<file path="src/rtl/udp_rx_decoder_if.sv">
// UDP receive decoder bus: segment words in, decoded header/payload/status out.
// Latency: n/a (signal bundle only).
// Backpressure: none; the decoder side never stalls the word stream.
interface udp_rx_decoder_if #(
  parameter int NUM_PORTS = 4
);
  logic [31:0]            data;
  logic                   start;
  logic [31:0]            src_ip;
  logic [31:0]            dest_ip;
  logic [16*NUM_PORTS-1:0] port_tbl;
  logic [15:0]            src_port_udp;
  logic [15:0]            dest_port_udp;
  logic [15:0]            len_udp_data;
  logic [31:0]            data_udp_out;
  logic                   wr_en_udp;
  logic [3:0]             byte_en;
  logic [NUM_PORTS-1:0]   port_hit;
  logic                   ok_udp;
  logic                   fin_udp;
  logic [2:0]             err_code;

  modport master (
    output data, start, src_ip, dest_ip, port_tbl,
    input  src_port_udp, dest_port_udp, len_udp_data, data_udp_out, wr_en_udp,
           byte_en, port_hit, ok_udp, fin_udp, err_code
  );

  modport slave (
    input  data, start, src_ip, dest_ip, port_tbl,
    output src_port_udp, dest_port_udp, len_udp_data, data_udp_out, wr_en_udp,
           byte_en, port_hit, ok_udp, fin_udp, err_code
  );
endinterface

</file>
<file path="src/rtl/udp_rx_decoder.sv">
// Decodes a UDP segment: header capture, payload forwarding, length/checksum/port checks.
// Latency: payload word out 1 cycle after sampling; fin_udp 2 cycles after the last accepted word.
// Backpressure: none; payload words must be consumed on every wr_en_udp.
module udp_rx_decoder #(
  parameter int NUM_PORTS = 4,
  parameter int MAX_LEN   = 1480,
  parameter bit CHK_EN    = 1'b1
) (
  input  logic            clk,
  input  logic            reset,
  udp_rx_decoder_if.slave bus
);

  typedef enum logic [2:0] {IDLE, HDR1, PAYLOAD, CHECK, DONE} state_t;

  state_t               state;
  logic [31:0]          acc;
  logic [15:0]          cnt;
  logic [15:0]          csum_rx;
  logic [1:0]           rem;

  logic [NUM_PORTS-1:0] hit_nxt;
  logic [31:0]          w0_sum;
  logic [15:0]          len_f;
  logic [15:0]          words;
  logic [31:0]          pay_m;
  logic [31:0]          pay_mask;
  logic [3:0]           be_last;
  logic [16:0]          fold1;
  logic [15:0]          fold2;
  logic [2:0]           err_fin;

  // Destination-port match against every table entry (multi-hot allowed).
  always_comb begin
    hit_nxt = '0;
    for (int k = 0; k < NUM_PORTS; k++) begin
      hit_nxt[k] = (bus.port_tbl[16*k +: 16] == bus.data[15:0]);
    end
  end

  // Pseudo-header plus header word 0 seeds the accumulator; HDR1 length math; final-word masking.
  always_comb begin
    w0_sum = {16'b0, bus.src_ip[31:16]}  + {16'b0, bus.src_ip[15:0]}
           + {16'b0, bus.dest_ip[31:16]} + {16'b0, bus.dest_ip[15:0]}
           + 32'h0000_0011
           + {16'b0, bus.data[31:16]}    + {16'b0, bus.data[15:0]};
    len_f  = bus.data[31:16];
    // ceil((len-8)/4) == (len-5)>>2, only used when len > 8
    words  = (len_f - 16'd5) >> 2;
    case (rem)
      2'd1:    begin be_last = 4'b1000; pay_mask = 32'hFF00_0000; end
      2'd2:    begin be_last = 4'b1100; pay_mask = 32'hFFFF_0000; end
      2'd3:    begin be_last = 4'b1110; pay_mask = 32'hFFFF_FF00; end
      default: begin be_last = 4'b1111; pay_mask = 32'hFFFF_FFFF; end
    endcase
    pay_m = (cnt == 16'd1) ? (bus.data & pay_mask) : bus.data;
  end

  // End-around carry folded twice, then first-error-wins status resolution.
  always_comb begin
    fold1 = {1'b0, acc[31:16]} + {1'b0, acc[15:0]};
    fold2 = fold1[15:0] + {15'b0, fold1[16]};
    if (bus.err_code != 3'd0)
      err_fin = bus.err_code;
    else if (CHK_EN && (csum_rx != 16'h0000) && (fold2 != 16'hFFFF))
      err_fin = 3'd4;
    else if (bus.port_hit == '0)
      err_fin = 3'd5;
    else
      err_fin = 3'd0;
  end

  // Segment FSM with registered outputs; DONE may start the next segment directly.
  always_ff @(posedge clk or negedge reset) begin
    if (!reset) begin
      state             <= IDLE;
      acc               <= '0;
      cnt               <= '0;
      csum_rx           <= '0;
      rem               <= '0;
      bus.src_port_udp  <= '0;
      bus.dest_port_udp <= '0;
      bus.len_udp_data  <= '0;
      bus.data_udp_out  <= '0;
      bus.wr_en_udp     <= 1'b0;
      bus.byte_en       <= '0;
      bus.port_hit      <= '0;
      bus.ok_udp        <= 1'b0;
      bus.fin_udp       <= 1'b0;
      bus.err_code      <= '0;
    end else begin
      bus.wr_en_udp <= 1'b0;
      bus.fin_udp   <= 1'b0;
      case (state)
        IDLE, DONE: begin
          if (bus.start) begin
            bus.src_port_udp  <= bus.data[31:16];
            bus.dest_port_udp <= bus.data[15:0];
            bus.port_hit      <= hit_nxt;
            bus.len_udp_data  <= '0;
            bus.err_code      <= '0;
            bus.ok_udp        <= 1'b0;
            acc               <= w0_sum;
            state             <= HDR1;
          end else begin
            state <= IDLE;
          end
        end
        HDR1: begin
          if (!bus.start) begin
            bus.err_code <= 3'd3;
            state        <= CHECK;
          end else begin
            bus.len_udp_data <= len_f - 16'd8;
            csum_rx          <= bus.data[15:0];
            rem              <= len_f[1:0];
            // length appears in both the pseudo-header and the UDP header
            acc              <= acc + {16'b0, len_f} + {16'b0, len_f} + {16'b0, bus.data[15:0]};
            if (len_f < 16'd8) begin
              bus.err_code <= 3'd1;
              state        <= CHECK;
            end else if (len_f > 16'(MAX_LEN)) begin
              bus.err_code <= 3'd2;
              state        <= CHECK;
            end else if (len_f == 16'd8) begin
              state <= CHECK;
            end else begin
              cnt   <= words;
              state <= PAYLOAD;
            end
          end
        end
        PAYLOAD: begin
          if (!bus.start) begin
            bus.err_code <= 3'd3;
            state        <= CHECK;
          end else begin
            bus.data_udp_out <= bus.data;
            bus.wr_en_udp    <= 1'b1;
            bus.byte_en      <= (cnt == 16'd1) ? be_last : 4'hF;
            acc              <= acc + {16'b0, pay_m[31:16]} + {16'b0, pay_m[15:0]};
            cnt              <= cnt - 16'd1;
            if (cnt == 16'd1) state <= CHECK;
          end
        end
        CHECK: begin
          bus.err_code <= err_fin;
          bus.ok_udp   <= (err_fin == 3'd0);
          bus.fin_udp  <= 1'b1;
          state        <= DONE;
        end
        default: state <= IDLE;
      endcase
    end
  end

endmodule

</file>
<file path="src/flat_wrapper.sv">
// flat-port wrapper written by rule: the top's interface ports become plain ports
module udp_rx_decoder_flat 
#(
  parameter int NUM_PORTS = 4,
  parameter int MAX_LEN   = 1480,
  parameter bit CHK_EN    = 1'b1
)
  (clk, reset, bus_data, bus_start, bus_src_ip, bus_dest_ip, bus_port_tbl, bus_src_port_udp, bus_dest_port_udp, bus_len_udp_data, bus_data_udp_out, bus_wr_en_udp, bus_byte_en, bus_port_hit, bus_ok_udp, bus_fin_udp, bus_err_code);
  udp_rx_decoder_if #(.NUM_PORTS(NUM_PORTS)) bus_i ();
  input  logic clk;
  input  logic reset;
  input wire logic [$bits(bus_i.data)-1:0] bus_data;
  input wire logic [$bits(bus_i.start)-1:0] bus_start;
  input wire logic [$bits(bus_i.src_ip)-1:0] bus_src_ip;
  input wire logic [$bits(bus_i.dest_ip)-1:0] bus_dest_ip;
  input wire logic [$bits(bus_i.port_tbl)-1:0] bus_port_tbl;
  output wire logic [$bits(bus_i.src_port_udp)-1:0] bus_src_port_udp;
  output wire logic [$bits(bus_i.dest_port_udp)-1:0] bus_dest_port_udp;
  output wire logic [$bits(bus_i.len_udp_data)-1:0] bus_len_udp_data;
  output wire logic [$bits(bus_i.data_udp_out)-1:0] bus_data_udp_out;
  output wire logic [$bits(bus_i.wr_en_udp)-1:0] bus_wr_en_udp;
  output wire logic [$bits(bus_i.byte_en)-1:0] bus_byte_en;
  output wire logic [$bits(bus_i.port_hit)-1:0] bus_port_hit;
  output wire logic [$bits(bus_i.ok_udp)-1:0] bus_ok_udp;
  output wire logic [$bits(bus_i.fin_udp)-1:0] bus_fin_udp;
  output wire logic [$bits(bus_i.err_code)-1:0] bus_err_code;
  assign bus_i.data = bus_data;
  assign bus_i.start = bus_start;
  assign bus_i.src_ip = bus_src_ip;
  assign bus_i.dest_ip = bus_dest_ip;
  assign bus_i.port_tbl = bus_port_tbl;
  assign bus_src_port_udp = bus_i.src_port_udp;
  assign bus_dest_port_udp = bus_i.dest_port_udp;
  assign bus_len_udp_data = bus_i.len_udp_data;
  assign bus_data_udp_out = bus_i.data_udp_out;
  assign bus_wr_en_udp = bus_i.wr_en_udp;
  assign bus_byte_en = bus_i.byte_en;
  assign bus_port_hit = bus_i.port_hit;
  assign bus_ok_udp = bus_i.ok_udp;
  assign bus_fin_udp = bus_i.fin_udp;
  assign bus_err_code = bus_i.err_code;
  udp_rx_decoder #(.NUM_PORTS(NUM_PORTS), .MAX_LEN(MAX_LEN), .CHK_EN(CHK_EN)) u_core (.clk(clk), .reset(reset), .bus(bus_i));
endmodule
</file>
<file path="config.mk">
export PLATFORM = asap7
export DESIGN_NAME = udp_rx_decoder_flat
export DESIGN_NICKNAME = d
export VERILOG_FILES = /design/src/rtl/udp_rx_decoder_if.sv /design/src/rtl/udp_rx_decoder.sv /design/src/flat_wrapper.sv
export SDC_FILE = /design/constraint.sdc
export NUM_CORES = 1
export LEC_CHECK = 0
export BUFFER_PORTS_ARGS = -buffer_cell BUFx4_ASAP7_75t_R
export CORE_MARGIN = 0.75
export CORE_UTILIZATION = 40
export CORNER = TC
export CTS_BUF_LIST = BUFx8_ASAP7_75t_R
export DETAILED_ROUTE_END_ITERATION = 12
export GPL_TIMING_DRIVEN = 0
export PLACE_DENSITY_LB_ADDON = 0.3
export RECOVER_POWER = 100
export SKIP_LAST_GASP = 1
export SLEW_MARGIN = 20
export SYNTH_ARGS = -nofsm -noshare
export SYNTH_HDL_FRONTEND = slang
export SYNTH_SLANG_ARGS = --single-unit
</file>
<file path="constraint.sdc">
# times in ps, capacitances in fF
create_clock -name clk -period 1860 [get_ports clk]
set_clock_uncertainty 20 [all_clocks]
set_input_delay 372 -clock clk [delete_from_list [all_inputs] [get_ports clk]]
set_output_delay 372 -clock clk [all_outputs]
set_load 0.5 [all_outputs]
</file>
# Word level (Yosys, flattened, before mapping)
# Index checks and enable logic that the tools add are counted.
totals:
  register_bits: 163
  elab_cells: 116
op_classes:
  addsub: 16
  n_lt_le_gt_ge: 2
  eq_ne: 23
  n_mux: 39
  bitwise_logic: 1
  reduce_logical: 20
op_table:
  columns: ["cell", "n"]
  rows:
  - ["$add 32x16->32", 9]
  - ["$mux 32", 4]
  - ["$mux 16", 7]
  - ["$pmux 32 s3", 1]
  - ["$pmux 24 s3", 1]
  - ["$eq 16x16->1", 4]
  - ["$pmux 16 s2", 2]
  - ["$mux 3", 14]
  - ["$add 16x16->17", 2]
  - ["$add 32x5->32 const B", 1]
  - ["$and 32x32->32", 1]
  - ["$pmux 3 s4", 2]
  - ["$add 16x1->16", 1]
  - ["$eq 16x1->1 const B", 1]
  - ["$eq 16x4->1 const B", 1]
  - ["$gt 16x11->1 const B", 1]
  - ["$lt 16x4->1 const B", 1]
  - ["$ne 16x16->1 const B", 1]
  - ["$reduce_bool 16->1", 1]
  - ["$sub 16x1->16 const B", 1]
  - ["$sub 16x3->16 const B", 1]
  - ["$sub 16x4->16 const B", 1]
  - ["$ne 2x2->1 const B", 7]
  - ["$pmux 3 s3", 1]
  - ["20 further kinds", 35]

# Longest topological paths before layout
# Gate-level depths: netlist of run 1.
depth:
  depth_word: 8
  depth_mapped: 27
  mapped_depth_nobuf: 27

# Least setup slack after synthesis of run 1
# OpenSTA, ideal clock, no wires.
synth_path:
  kind: "input-to-reg"
  startpoint: "input bus_src_ip[0]"
  endpoint: "register u_core.acc[17]"
  setup_time_ps: 18.9
  arrival_ps: 1199.1
  path_slack_ps: 622.0
  stages: 27
  path_cell_list: "AND2x2 > FAx1 > INVx1 > MAJx2 > OA21x2 > OA21x2 > AO221x1 > AND2x2 > XOR2x2 > FAx1 > INVx1 > FAx1 > INVx1 > FAx1 > OA211x2 > AO21x1 > OR5x1 > AO32x1 > OA211x2 > MAJx2 > MAJx2 > MAJx2 > MAJx2 > XNOR2x1 > XNOR2x1 > AO32x1 > OA21x2"
synth_between:
  elab_chain_cells: 8
synth_rtl:
  columns: ["item", "line", "source"]
  rows:
  - ["start, declared", "flat_wrapper.sv:14", "input wire logic [$bits(bus_i.src_ip)-1:0] bus_src_ip;"]
  - ["$add 16x16->17", "udp_rx_decoder.sv:43", "w0_sum = {16'b0, bus.src_ip[31:16]} + {16'b0, bus.src_ip[15:0]}"]
  - ["$add 32x16->32 (2 in series)", "udp_rx_decoder.sv:44", "+ {16'b0, bus.dest_ip[31:16]} + {16'b0, bus.dest_ip[15:0]}"]
  - ["$add 32x5->32", "udp_rx_decoder.sv:45", "+ 32'h0000_0011"]
  - ["$add 32x16->32 (2 in series)", "udp_rx_decoder.sv:46", "+ {16'b0, bus.data[31:16]} + {16'b0, bus.data[15:0]};"]
  - ["$mux 32", "udp_rx_decoder.sv:96", "if (bus.start) begin"]
  - ["$pmux 32 s3", "udp_rx_decoder.sv:94", "case (state)"]
  - ["end signal, assigned", "udp_rx_decoder.sv:103", "acc <= w0_sum;"]
  - ["end signal, assigned", "udp_rx_decoder.sv:118", "acc <= acc + {16'b0, len_f} + {16'b0, len_f} + {16'b0, bus.data[15:0]};"]
  - ["end signal, assigned", "udp_rx_decoder.sv:141", "acc <= acc + {16'b0, pay_m[31:16]} + {16'b0, pay_m[15:0]};"]
  - ["end, declared", "udp_rx_decoder.sv:17", "logic [31:0] acc;"]
# Every way passes these cells. The select of a mux whose other input is x is not followed.
# A chain may end at the register's enable or synchronous reset.

# Worst setup path in the final report of run 1
# Same ends and word-level chain as after synthesis.

==> results.tsv, run 1 <==
stage	metric	value	unit
finish	antennaDiodeCount	0	
synth	synth_seq_cells	163	
flow_run	max_cap_violations	0	
clocking	cts_tree	done	
route	via_count	18500	
power_and_ir_drop	irDropWorstVdd	0.00104	V
clocking	clockBufferDepth	2	
sta	slew_violations	34	
sta	fin_crit	1249	ps
synth	synth_area	230	µm²
finish	syn2layout_area_growth	18.7	%
power_and_ir_drop	swShare	41.7	%
floorplanning	die_w	25.5	µm
critical_path	reg2regPathDepth	26	
route	dr_wl_m3	3260	µm
synth	syn_area_per_cell	0.131	µm²
floorplanning	die_area	650	µm²
route	drc	0	
synth	yosysTopAreaCell	DFFASRHQNx1	
sta	worst_pin_slew	332	ps
clocking	cts_hold_buffers	0	
finish	seq_area	61.8	µm²
power_and_ir_drop	switchingPower	434	µW
sta	max_freq	801	MHz
min_path	hold_class	reg2reg	
synth	synth_cell_types	44	
finish	final_common_cell	INVx1	
route	wl_per_cell	2.78	µm
grt	grt_pass1_wl	9610	µm
sta	finalHoldViolCount	0	
finish	fillers	2954	
min_path	hold_end	u_core.bus.port_hit[3]	
finish	multi_input_area	149	µm²
route	wl_m2	2370	µm
grt	grt_max_degree	65	
power_and_ir_drop	seq_power_share	18.2	%
floorplanning	start_util	40.4	%
clocking	htree_levels	4	
synth	synth_seq_area_share	26.8	%
floorplanning	die_y	25.5	µm
placement	gp_congestion	0.600	
status	status	complete, but fails checks	
finish	final_cell_mix	INVx1, BUFx4, AO21x1	
power_and_ir_drop	p_leak	0.195	µW
min_path	hp-start	u_core.bus.port_hit[3]	
clocking	cts_buffers	17	
floorplanning	io_pins	257	
grt	grt_usage	12.3	%
critical_path	critPathLaunchType	primary input	
critical_path	worstPathMaxFanout	6	
floorplanning	num_rows	88	
sta	timing.final.crit_share	67.1	%
synth	ys_top_cells_by_area	DFFASRHQNx1, XNOR2x2, FAx1	
finish	drive_gt1_share	42.9	%
synth	synth_cells	1755	
finish	stdcell_count	2381	
power_and_ir_drop	clkPwrFrac	7.8	%
route	via_per_inst	7.75	
sta	setup_viol	0	
synth	synth-warning-count	1	
sta	setup_tns	0	ps
min_path	whs_path_depth	1	
sta	rsz0062_at_grt	false	
power_and_ir_drop	internal_power	608	µW
route	final_antenna_net_count	0	
critical_path	r2r-start	u_core.acc[1]	
clocking	cts_root_buffer	BUFx8	
route	routed_wl	6630	µm
placement	dpl_cell_area	269	µm²
power_and_ir_drop	pwr-share-comb	74.1	%
clocking	cts_num_sinks	163	
sta	slew-limit-headroom	-3.65	%
status	violations	slew limit	
clocking	clk_latency	70	ps
critical_path	cp-end-kind	flip-flop	
route	dr_wl_m4	805	µm
critical_path	reg2reg_to	u_core.acc[30]	
grt	grt_pass1_vias	16500	
placement	io_buffers	254	
clocking	cts_resized	0	
floorplanning	core	570	µm²
critical_path	crit_type	in2reg	
power_and_ir_drop	p_total	1040	µW
route	dr.pass1.iters	4	
placement	hpwl	5120	µm
finish	nets	2439	
placement	dp.cells	2349	
power_and_ir_drop	powerDensity	3810	nW/µm²
synth	synth_top_area_share	26.8	%
route	drt_iter0_markers	503	
clocking	cts_setup_buffers	0	
finish	final_area	273	µm²
critical_path	crit_arrival	1278	ps
critical_path	r2r_slack	859	ps
critical_path	required	1889	ps
grt	grt_overflow	0	
clocking	path_clk_slew	19	ps
[cell families after synthesis]
family	after synthesis	share of synthesized area (%)
AO/OA/AOI/OAI	439	21.4
XOR/XNOR	228	15.9
adder cells (fa/ha/maj)	142	10.8
buffers and inverters	361	8.29
flip-flops	163	26.8
other	1	0.0190
AND/OR/NAND/NOR	421	16.7
[worst max-delay path by stage]
stage | from | endpoint | slack (ps) | cells after the start
6_report | bus_src_ip[0] | u_core.acc[17] | 611 | 28
5_1_grt | bus_src_ip[0] | u_core.acc[17] | 582 | 28
4_1_cts | bus_src_ip[0] | u_core.acc[17] | 613 | 28
3_5_place_dp | bus_src_ip[0] | u_core.acc[17] | 541 | 28
3_3_place_gp | bus_src_ip[0] | u_core.acc[17] | 541 | 28
2_1_floorplan | bus_src_ip[0] | u_core.acc[17] | 622 | 27
[power by group through the flow]
stage               registers (µW)  logic, µW  clock network [µW]
floorplan                      187        634                   0
global placement               191        760                   0
detailed placement             191        768                   0
CTS                            189        769                81.2
global route                   191        802                84.6
finish                         189        772                80.9
[area by class of cell]
| cell class | instances | share of cell area, % |
|---|---|---|
| well taps | 176 | 1.88 |
| flip-flops and latches | 163 | 22.6 |
| plain buffers | 107 | 2.91 |
| tie cells | 163 | 2.61 |
| clock inverters | 14 | 0.624 |
| inverters | 254 | 4.07 |
| clock buffers | 18 | 1.15 |
| repair buffers | 256 | 9.52 |
| multi-input cells | 1230 | 54.6 |
[cell usage after synthesis, drive strengths merged]
master	n
AO31	2
AO22	10
OR5	12
AO221	16
OA222	3
BUF	107
NOR3	2
AOI221	1
OA211	32
AO32	11
OR3	62
NAND3	3
AND2	98
AOI211	3
AO21	177
OA21	64
OA31	9
OA221	5
OR4	18
AO211	1
OAI22	16
DFFASRHQN	163
NOR2	37
AO222	2
FA	84
AOI21	22
TIEHI	1
OAI21	39
AND4	20
MAJ	58
XOR2	78
INV	254
OA22	15
XNOR2	150
AOI22	11
NAND2	51
AND5	9
OR2	39
AND3	70
[layer usage]
layer / track usage [%] / up-vias / share of wire (%)
M6: 0 / 0 / 0
M4: 4.17 / 182 / 12
M2: 28.2 / 10400 / 36
M5: 2.52 / 0 / 2.9
M3: 25.0 / 1472 / 49
M1: - / 6404 / -
M7: 0 / - / 0
[stage by stage]
step | setup WS, ps | hold WS, ps | util (%)
2_1_floorplan | 622 | 34.8 | -
3_3_place_gp | 541 | 37.2 | 47.1
3_5_place_dp | 541 | 37.7 | 47.3
4_1_cts | 613 | 37.2 | 48.1
5_1_grt | 582 | 38.3 | 48.0
6_report | 611 | 36.5 | 48.0
[sequential cells by signal, summed over array words and instances (netlist names)]
register,flops
u_core.cnt,16
u_core.bus.dest_port_udp,16
u_core.bus.ok_udp,1
u_core.state,3
u_core.bus.err_code,3
u_core.bus.src_port_udp,16
u_core.bus.data_udp_out,32
u_core.bus.fin_udp,1
u_core.bus.byte_en,4
u_core.bus.len_udp_data,16
u_core.rem,2
u_core.csum_rx,16
u_core.acc,32
u_core.bus.port_hit,4
u_core.bus.wr_en_udp,1
[worst max-delay path, stage by stage]
cell,delay (ps)
BUFx4,23
AND2x2,24
FAx1,29
INVx1,16
MAJx2,29
OA21x2,18
OA21x2,29
AO221x1,30
AND2x2,20
XOR2x2,34
FAx1,39
INVx1,20
FAx1,43
INVx1,18
FAx1,110
OA211x2,54
AO21x1,31
OR5x1,50
AO32x1,29
OA211x2,42
MAJx2,31
MAJx2,32
MAJx2,30
MAJx2,30
XNOR2x1,16
XNOR2x1,27
AO32x1,26
OA21x2,22
Power figures use the tool's default switching activity.
==> run 2: changes to the inputs <==
Settings changed: ABC_AREA set to 1.
Clock period 1860 ps to 1300 ps, I/O delays scaled along.
==> run 2 against run 1 <==
Compared with the run above: the flow still finishes with violations (slew limit); sequential power increased by 56%; core utilization decreased by 0.19 points; global-route usage decreased by 0.25 points; largest power group unchanged; critical path type unchanged; routed wire length increased by 1.3%; highest routed layer is now M7; final area increased by 3.5%; combinational power increased by 54%.
==> results.tsv, run 2 <==
stage	metric	value	unit	change
finish	drive_gt1_share	30.0	%	-13 points
synth	synth_flop_cell	DFFASRHQNx1		
grt	grt_pass1_wl	9930	µm	+3.3%
clocking	cts_tree	done		
critical_path	reg2reg_to	u_core.acc[23]		
finish	nets	2666		+9.3%
sta	whs	41.2	ps	+4.69 ps
placement	gp_congestion	0.617		+2.9%
sta	slew-limit-headroom	-0.602	%	+3.1 points
sta	slew_violations	11		-68%
route	dr.pass1.iters	5		+1
synth	synth-warning-count	1		unchanged
placement	hpwl	5490	µm	+7.1%
critical_path	startpoint	bus_src_ip[0]		
sta	setup_viol	0		unchanged
status	violations	slew limit		
power_and_ir_drop	p_leak	0.192	µW	-1.7%
critical_path	r2r-start	u_core.acc[1]		
clocking	path_clk_slew	21	ps	+2 ps
min_path	hold_class	reg2reg		
floorplanning	die_area	671	µm²	+3.3%
synth	synth_seq_cells	163		unchanged
synth	syn_area_per_cell	0.120	µm²	-8.3%
finish	stdcell_count	2612		+9.7%
route	via_count	19200		+4.2%
clocking	clockBufferDepth	2		unchanged
status	status	complete, but fails checks		
route	drt_iter0_markers	396		-21%
finish	utilization	47.8	%	-0.19 points
grt	grt_overflow	0		unchanged
route	wl_m2	2300	µm	-2.7%
sta	finalHoldViolCount	0		unchanged
sta	rsz0062_at_grt	false		
clocking	cts_hold_buffers	0		unchanged
critical_path	cp-end-kind	flip-flop		
critical_path	r2r_slack	409	ps	-449 ps
sta	worst_pin_slew	322	ps	-9.76 ps
route	routed_wl	6710	µm	+1.3%
clocking	cts_resized	0		unchanged
critical_path	crit_arrival	1026	ps	-252 ps
critical_path	required	1327	ps	-562 ps
flow_run	max_cap_violations	0		unchanged
critical_path	crit_type	in2reg		
synth	synth.most_common_cell	INVx1		
clocking	cts_num_sinks	163		unchanged
power_and_ir_drop	powerDensity	5700	nW/µm²	+49%
floorplanning	core	592	µm²	+3.9%
clocking	cts_root_buffer	BUFx8		
grt	grt_pass1_vias	17700		+6.7%
clocking	htree_levels	4		unchanged
critical_path	crit_top_cell	AO21x1		
critical_path	critPathCapture	u_core.acc[17]		
floorplanning	die_y	25.9	µm	+1.6%
sta	fin_crit	999	ps	
route	dr_wl_m4	950	µm	+18%
route	dr_wl_m3	3230	µm	-0.98%
synth	synth_cells	1982		+13%
placement	io_buffers	254		unchanged
synth	ys_top_cells_by_area	DFFASRHQNx1, XOR2x2, AO21x1		
sta	setup_tns	0	ps	unchanged
route	drc	0		unchanged
floorplanning	start_util	40.3	%	-0.14 points
clocking	cts_buffers	17		unchanged
synth	synth_area	238	µm²	+3.5%
critical_path	cpPeakStageDelay	92	ps	-18 ps
route	final_antenna_net_count	0		unchanged
route	wl_per_cell	2.57	µm	-7.7%
sta	timing.final.crit_share	76.9	%	
sta	max_freq	1000	MHz	
synth	synth_top_area_share	25.9	%	-0.91 points
floorplanning	num_rows	90		+2.3%
synth	async_flop_share	100	%	unchanged
floorplanning	die_w	25.9	µm	+1.6%
grt	grt_max_degree	60		-7.7%
synth	synth_seq_area_share	25.9	%	-0.91 points
floorplanning	io_pins	257		unchanged
synth	synth_cell_types	44		unchanged
clocking	cts_setup_buffers	0		unchanged
critical_path	cp_slowest_cell	FAx1		
clocking	clk_latency	72	ps	about the same
critical_path	critPathLaunchType	primary input		
route	via_per_inst	7.36		-5.0%
finish	syn2layout_area_growth	18.6	%	about the same
power_and_ir_drop	irDropWorstVdd	0.00189	V	+83%
finish	antennaDiodeCount	0		unchanged
critical_path	reg2regPathDepth	27		+3.8%
synth	yosys-top-cells-count	INVx1, AO21x1, NOR2x1, DFFASRHQNx1, XOR2x2		
grt	grt_usage	12.1	%	-0.25 points
finish	final_common_cell	INVx1		
finish	reg_top3	u_core.acc x32, u_core.bus.data_udp_out x32		
synth	yosysTopAreaCell	DFFASRHQNx1		
critical_path	worstPathMaxFanout	4		-2
finish	final_cell_mix	INVx1, BUFx4, AO21x1		
placement	dp.cells	2580		+9.8%
[run 2: cell count changes after synthesis, sizes merged, moves of 30 or more]
cell,change
AO21,+32
XOR2,+40
AOI21,+50
OAI21,+30
OR3,-49
MAJ,-55
NAND2,+59
INV,+145
NOR2,+163
XNOR2,-122
[run 2: where the power goes]
group	switching (µW)	internal (µW)
logic	643	550
registers	50.0	245
clock network	68.6	54.7
[run 2: kinds of logic (layout without fill, tap and decap cells)]
group | after synthesis | count (layout) | synth area share, %
AND/OR/NAND/NOR | 586 | 586 | 23.3
AO/OA/AOI/OAI | 513 | 513 | 23.4
buffers and inverters | 486 | 774 | 10.1
flip-flops | 163 | 163 | 25.9
XOR/XNOR | 146 | 146 | 9.83
adder cells (fa/ha/maj) | 87 | 87 | 7.36
other | 1 | 163 | 0.0184
[run 2: metrics by stage]
step           instance area, µm²  total power, µW  setup WS (ps)
2_1_floorplan                 245             1270            302
3_3_place_gp                  277             1470            222
3_5_place_dp                  277             1480            223
4_1_cts                       284             1610            299
5_1_grt                       283             1670            258
6_report                      283             1610            301
[run 2: critical path, delay by kind of cell]
family,cells,cell delay [ps]
AO/OA/AOI/OAI,14,303
XOR/XNOR,1,30
adder cells (fa/ha/maj),3,207
buffers and inverters,7,112
AND/OR/NAND/NOR,6,110
[run 2: worst min-delay path by stage]
| stage | start | end | slack [ps] | cells after the start |
|---|---|---|---|---|
| after global placement | u_core.bus.port_hit[2] | u_core.bus.port_hit[2] | 41 | 1 |
| final | u_core.bus.port_hit[2] | u_core.bus.port_hit[2] | 41 | 1 |
| after floorplan | u_core.bus.port_hit[3] | u_core.bus.port_hit[3] | 37 | 1 |
| after CTS | u_core.bus.port_hit[2] | u_core.bus.port_hit[2] | 41 | 1 |
| after detailed placement | u_core.bus.port_hit[2] | u_core.bus.port_hit[2] | 42 | 1 |
| after global routing | u_core.bus.port_hit[2] | u_core.bus.port_hit[2] | 45 | 1 |
[run 2: layout make-up]
class | instances | area, µm²
well taps | 180 | 5.25
repair buffers | 256 | 26.0
flip-flops and latches | 163 | 61.8
tie cells | 163 | 7.13
clock inverters | 14 | 2.99
inverters | 399 | 17.6
plain buffers | 87 | 6.44
fillers | 3110 | 309
multi-input cells | 1332 | 152
clock buffers | 18 | 3.15
[run 2: per-layer routing]
layer | GRT usage [%] | vias to the layer above | part of all wire [%]
M2 | 27.6 | 10600 | 34
M7 | 0.142 | - | 0.15
M1 | - | 6877 | -
M6 | 0.00940 | 3 | 0.015
M5 | 2.67 | 7 | 3.3
M3 | 24.0 | 1539 | 48
M4 | 4.44 | 233 | 14
==> run 3: changes to the inputs <==
Clock period 1300 ps to 835 ps, I/O delays scaled along.
==> run 3 against run 2 <==
Compared with the run above: the flow finishes with violations (slew limit, setup timing); hold slack got worse by 0.17 ps; sequential power increased by 55%; routed wire length increased by 0.57%; flip-flop and latch count unchanged; power increased by 59%; die area unchanged; non-clock buffer count increased by 40; core utilization increased by 0.79 points; via count increased by 1.9%; highest routed layer is now M6; final area increased by 1.7%; clock power increased by 59%.
==> results.tsv, run 3 (same netlist as run 2, synthesis figures left out) <==
stage	metric	value	unit	change
critical_path	cp_slowest_cell	FAx1		
floorplanning	die_y	25.9	µm	unchanged
sta	finalWorstSetupSlack	-3.50	ps	-304 ps
power_and_ir_drop	powerDensity	8920	nW/µm²	+56%
route	wl_per_cell	2.55	µm	-0.95%
sta	rsz0062_at_grt	true		
critical_path	cpPeakStageDelay	61	ps	-31 ps
clocking	path_clk_slew	21	ps	about the same
route	via_count	19600		+1.9%
sta	worst_pin_slew	345	ps	+22.7 ps
sta	slew-limit-headroom	-7.68	%	-7.1 points
power_and_ir_drop	p_leak	0.198	µW	+3.3%
sta	setup_tns	-3.50	ps	-3.50 ps
power_and_ir_drop	irDropWorstVdd	0.00301	V	+59%
floorplanning	start_util	40.3	%	unchanged
critical_path	required	863	ps	-464 ps
clocking	clk_latency	72	ps	about the same
grt	grt_max_degree	66		+10%
placement	io_buffers	254		unchanged
route	dr_wl_m4	921	µm	-3.1%
critical_path	crit_top_cell	AO21x1		
sta	finalHoldViolCount	0		unchanged
min_path	hold_class	reg2reg		
flow_run	max_cap_violations	0		unchanged
finish	utilization	48.6	%	+0.79 points
finish	final_area	287	µm²	+1.7%
sta	max_freq	1190	MHz	
floorplanning	io_pins	257		unchanged
placement	hpwl	5480	µm	-0.15%
clocking	cts_buffers	17		unchanged
clocking	cts_hold_buffers	0		unchanged
grt	grt_pass1_vias	17600		-0.27%
sta	fin_crit	838	ps	
finish	drive_gt1_share	31.4	%	+1.4 points
critical_path	crit_type	in2reg		
placement	dpl_cell_area	278	µm²	about the same
clocking	cts_root_buffer	BUFx8		
critical_path	critPathLaunchType	primary input		
clocking	cts_tree	done		
finish	multi_input_area	152	µm²	about the same
critical_path	worstPathMaxFanout	3		-1
critical_path	crit_arrival	866	ps	-160 ps
route	drt_iter0_markers	421		+6.3%
grt	grt_usage	12.1	%	+0.090 points
clocking	cts_num_sinks	163		unchanged
clocking	htree_levels	4		unchanged
finish	fillers	3075		-1.1%
clocking	clockBufferDepth	2		unchanged
status	violations	slew limit, setup timing		
floorplanning	die_w	25.9	µm	unchanged
grt	grt_overflow	0		unchanged
finish	antennaDiodeCount	0		unchanged
route	dr.pass1.iters	5		unchanged
sta	setup_viol	1		+1
finish	nets	2706		+1.5%
route	dr_wl_m3	3260	µm	+1.1%
floorplanning	core	592	µm²	unchanged
sta	slew_violations	52		+41
route	final_antenna_net_count	0		unchanged
finish	syn2layout_area_growth	20.6	%	
route	drc	0		unchanged
grt	grt_pass1_wl	9940	µm	+0.15%
finish	final_cell_mix	INVx1, BUFx4, AO21x1		
critical_path	cp-end-kind	flip-flop		
sta	timing.final.crit_share	100	%	
finish	reg_top3	u_core.acc x32, u_core.bus.data_udp_out x32		
floorplanning	num_rows	90		unchanged
floorplanning	die_area	671	µm²	unchanged
route	via_per_inst	7.39		+0.31%
power_and_ir_drop	p_total	2560	µW	+59%
status	status	complete, but fails checks		
route	wl_m2	2340	µm	+1.5%
route	routed_wl	6750	µm	+0.57%
finish	seq_area	61.8	µm²	unchanged
finish	final_common_cell	INVx1		
placement	gp_congestion	0.614		-0.52%
run 3: power by group:
group	total [µW]	internal (µW)	switching (µW)
combinational	1910	894	1010
sequential	458	381	77.2
clock	196	83.6	113
run 3: critical path, delay by kind of cell:
kind / cells / cell delay, ps
AOI/OAI and AO/OA: 14 / 291
buffers and inverters: 6 / 82
xor gates and xnor gates: 1 / 38
adders and majority gates: 3 / 172
and+or+nand+nor: 6 / 114
run 3: timing repair:
action,CTS,global route
endpoints found under the setup margin,13,14
pin swaps,24,48
setup buffers,14,26
resized for setup,11,10
run 3: layout make-up:
class	instances	share of cell area [%]
Sequential cell	163	21.5
Tap cell	180	1.83
Clock buffer	17	1.04
Multi-Input combinational cell	1332	53.1
Buffer	87	2.24
Inverter	399	6.14
Clock inverter	15	1.21
Tie cell	163	2.48
Timing Repair Buffer	296	10.5
run 3: metrics by stage:
step           hold slack [ps]  worst slack (ps)  instances
3_5_place_dp              41.8              -136       2580
6_report                  41.1             -3.50       2652
3_3_place_gp              40.6              -129       2578
5_1_grt                   42.4             -32.7       2652
4_1_cts                   41.3             -4.64       2626
2_1_floorplan             37.0             -53.3       2144
run 3: per-layer routing:
layer,GRT usage [%],part of all wire [%],up-vias
M3,24.3,48,1605
M7,0,0,-
M6,0,0.015,0
M2,27.8,35,10800
M1,-,-,6962
M4,4.33,14,262
M5,2.85,3.3,4
run 3: worst paths after layout:
path / start / endpoint / slack (ps) / cells after the start
worst max-delay path: bus_src_ip[2] / u_core.acc[17] / -3 / 30
min in group asynchronous: reset / u_core.bus.data_udp_out[22] / 111 / 1
worst min register to register: u_core.bus.port_hit[2] / u_core.bus.port_hit[2] / 41 / 1
worst min-delay path: u_core.bus.port_hit[2] / u_core.bus.port_hit[2] / 41 / 1
max in group asynchronous: reset / u_core.bus.dest_port_udp[9] / 312 / 3
worst max register to register: u_core.acc[1] / u_core.acc[21] / 13 / 28
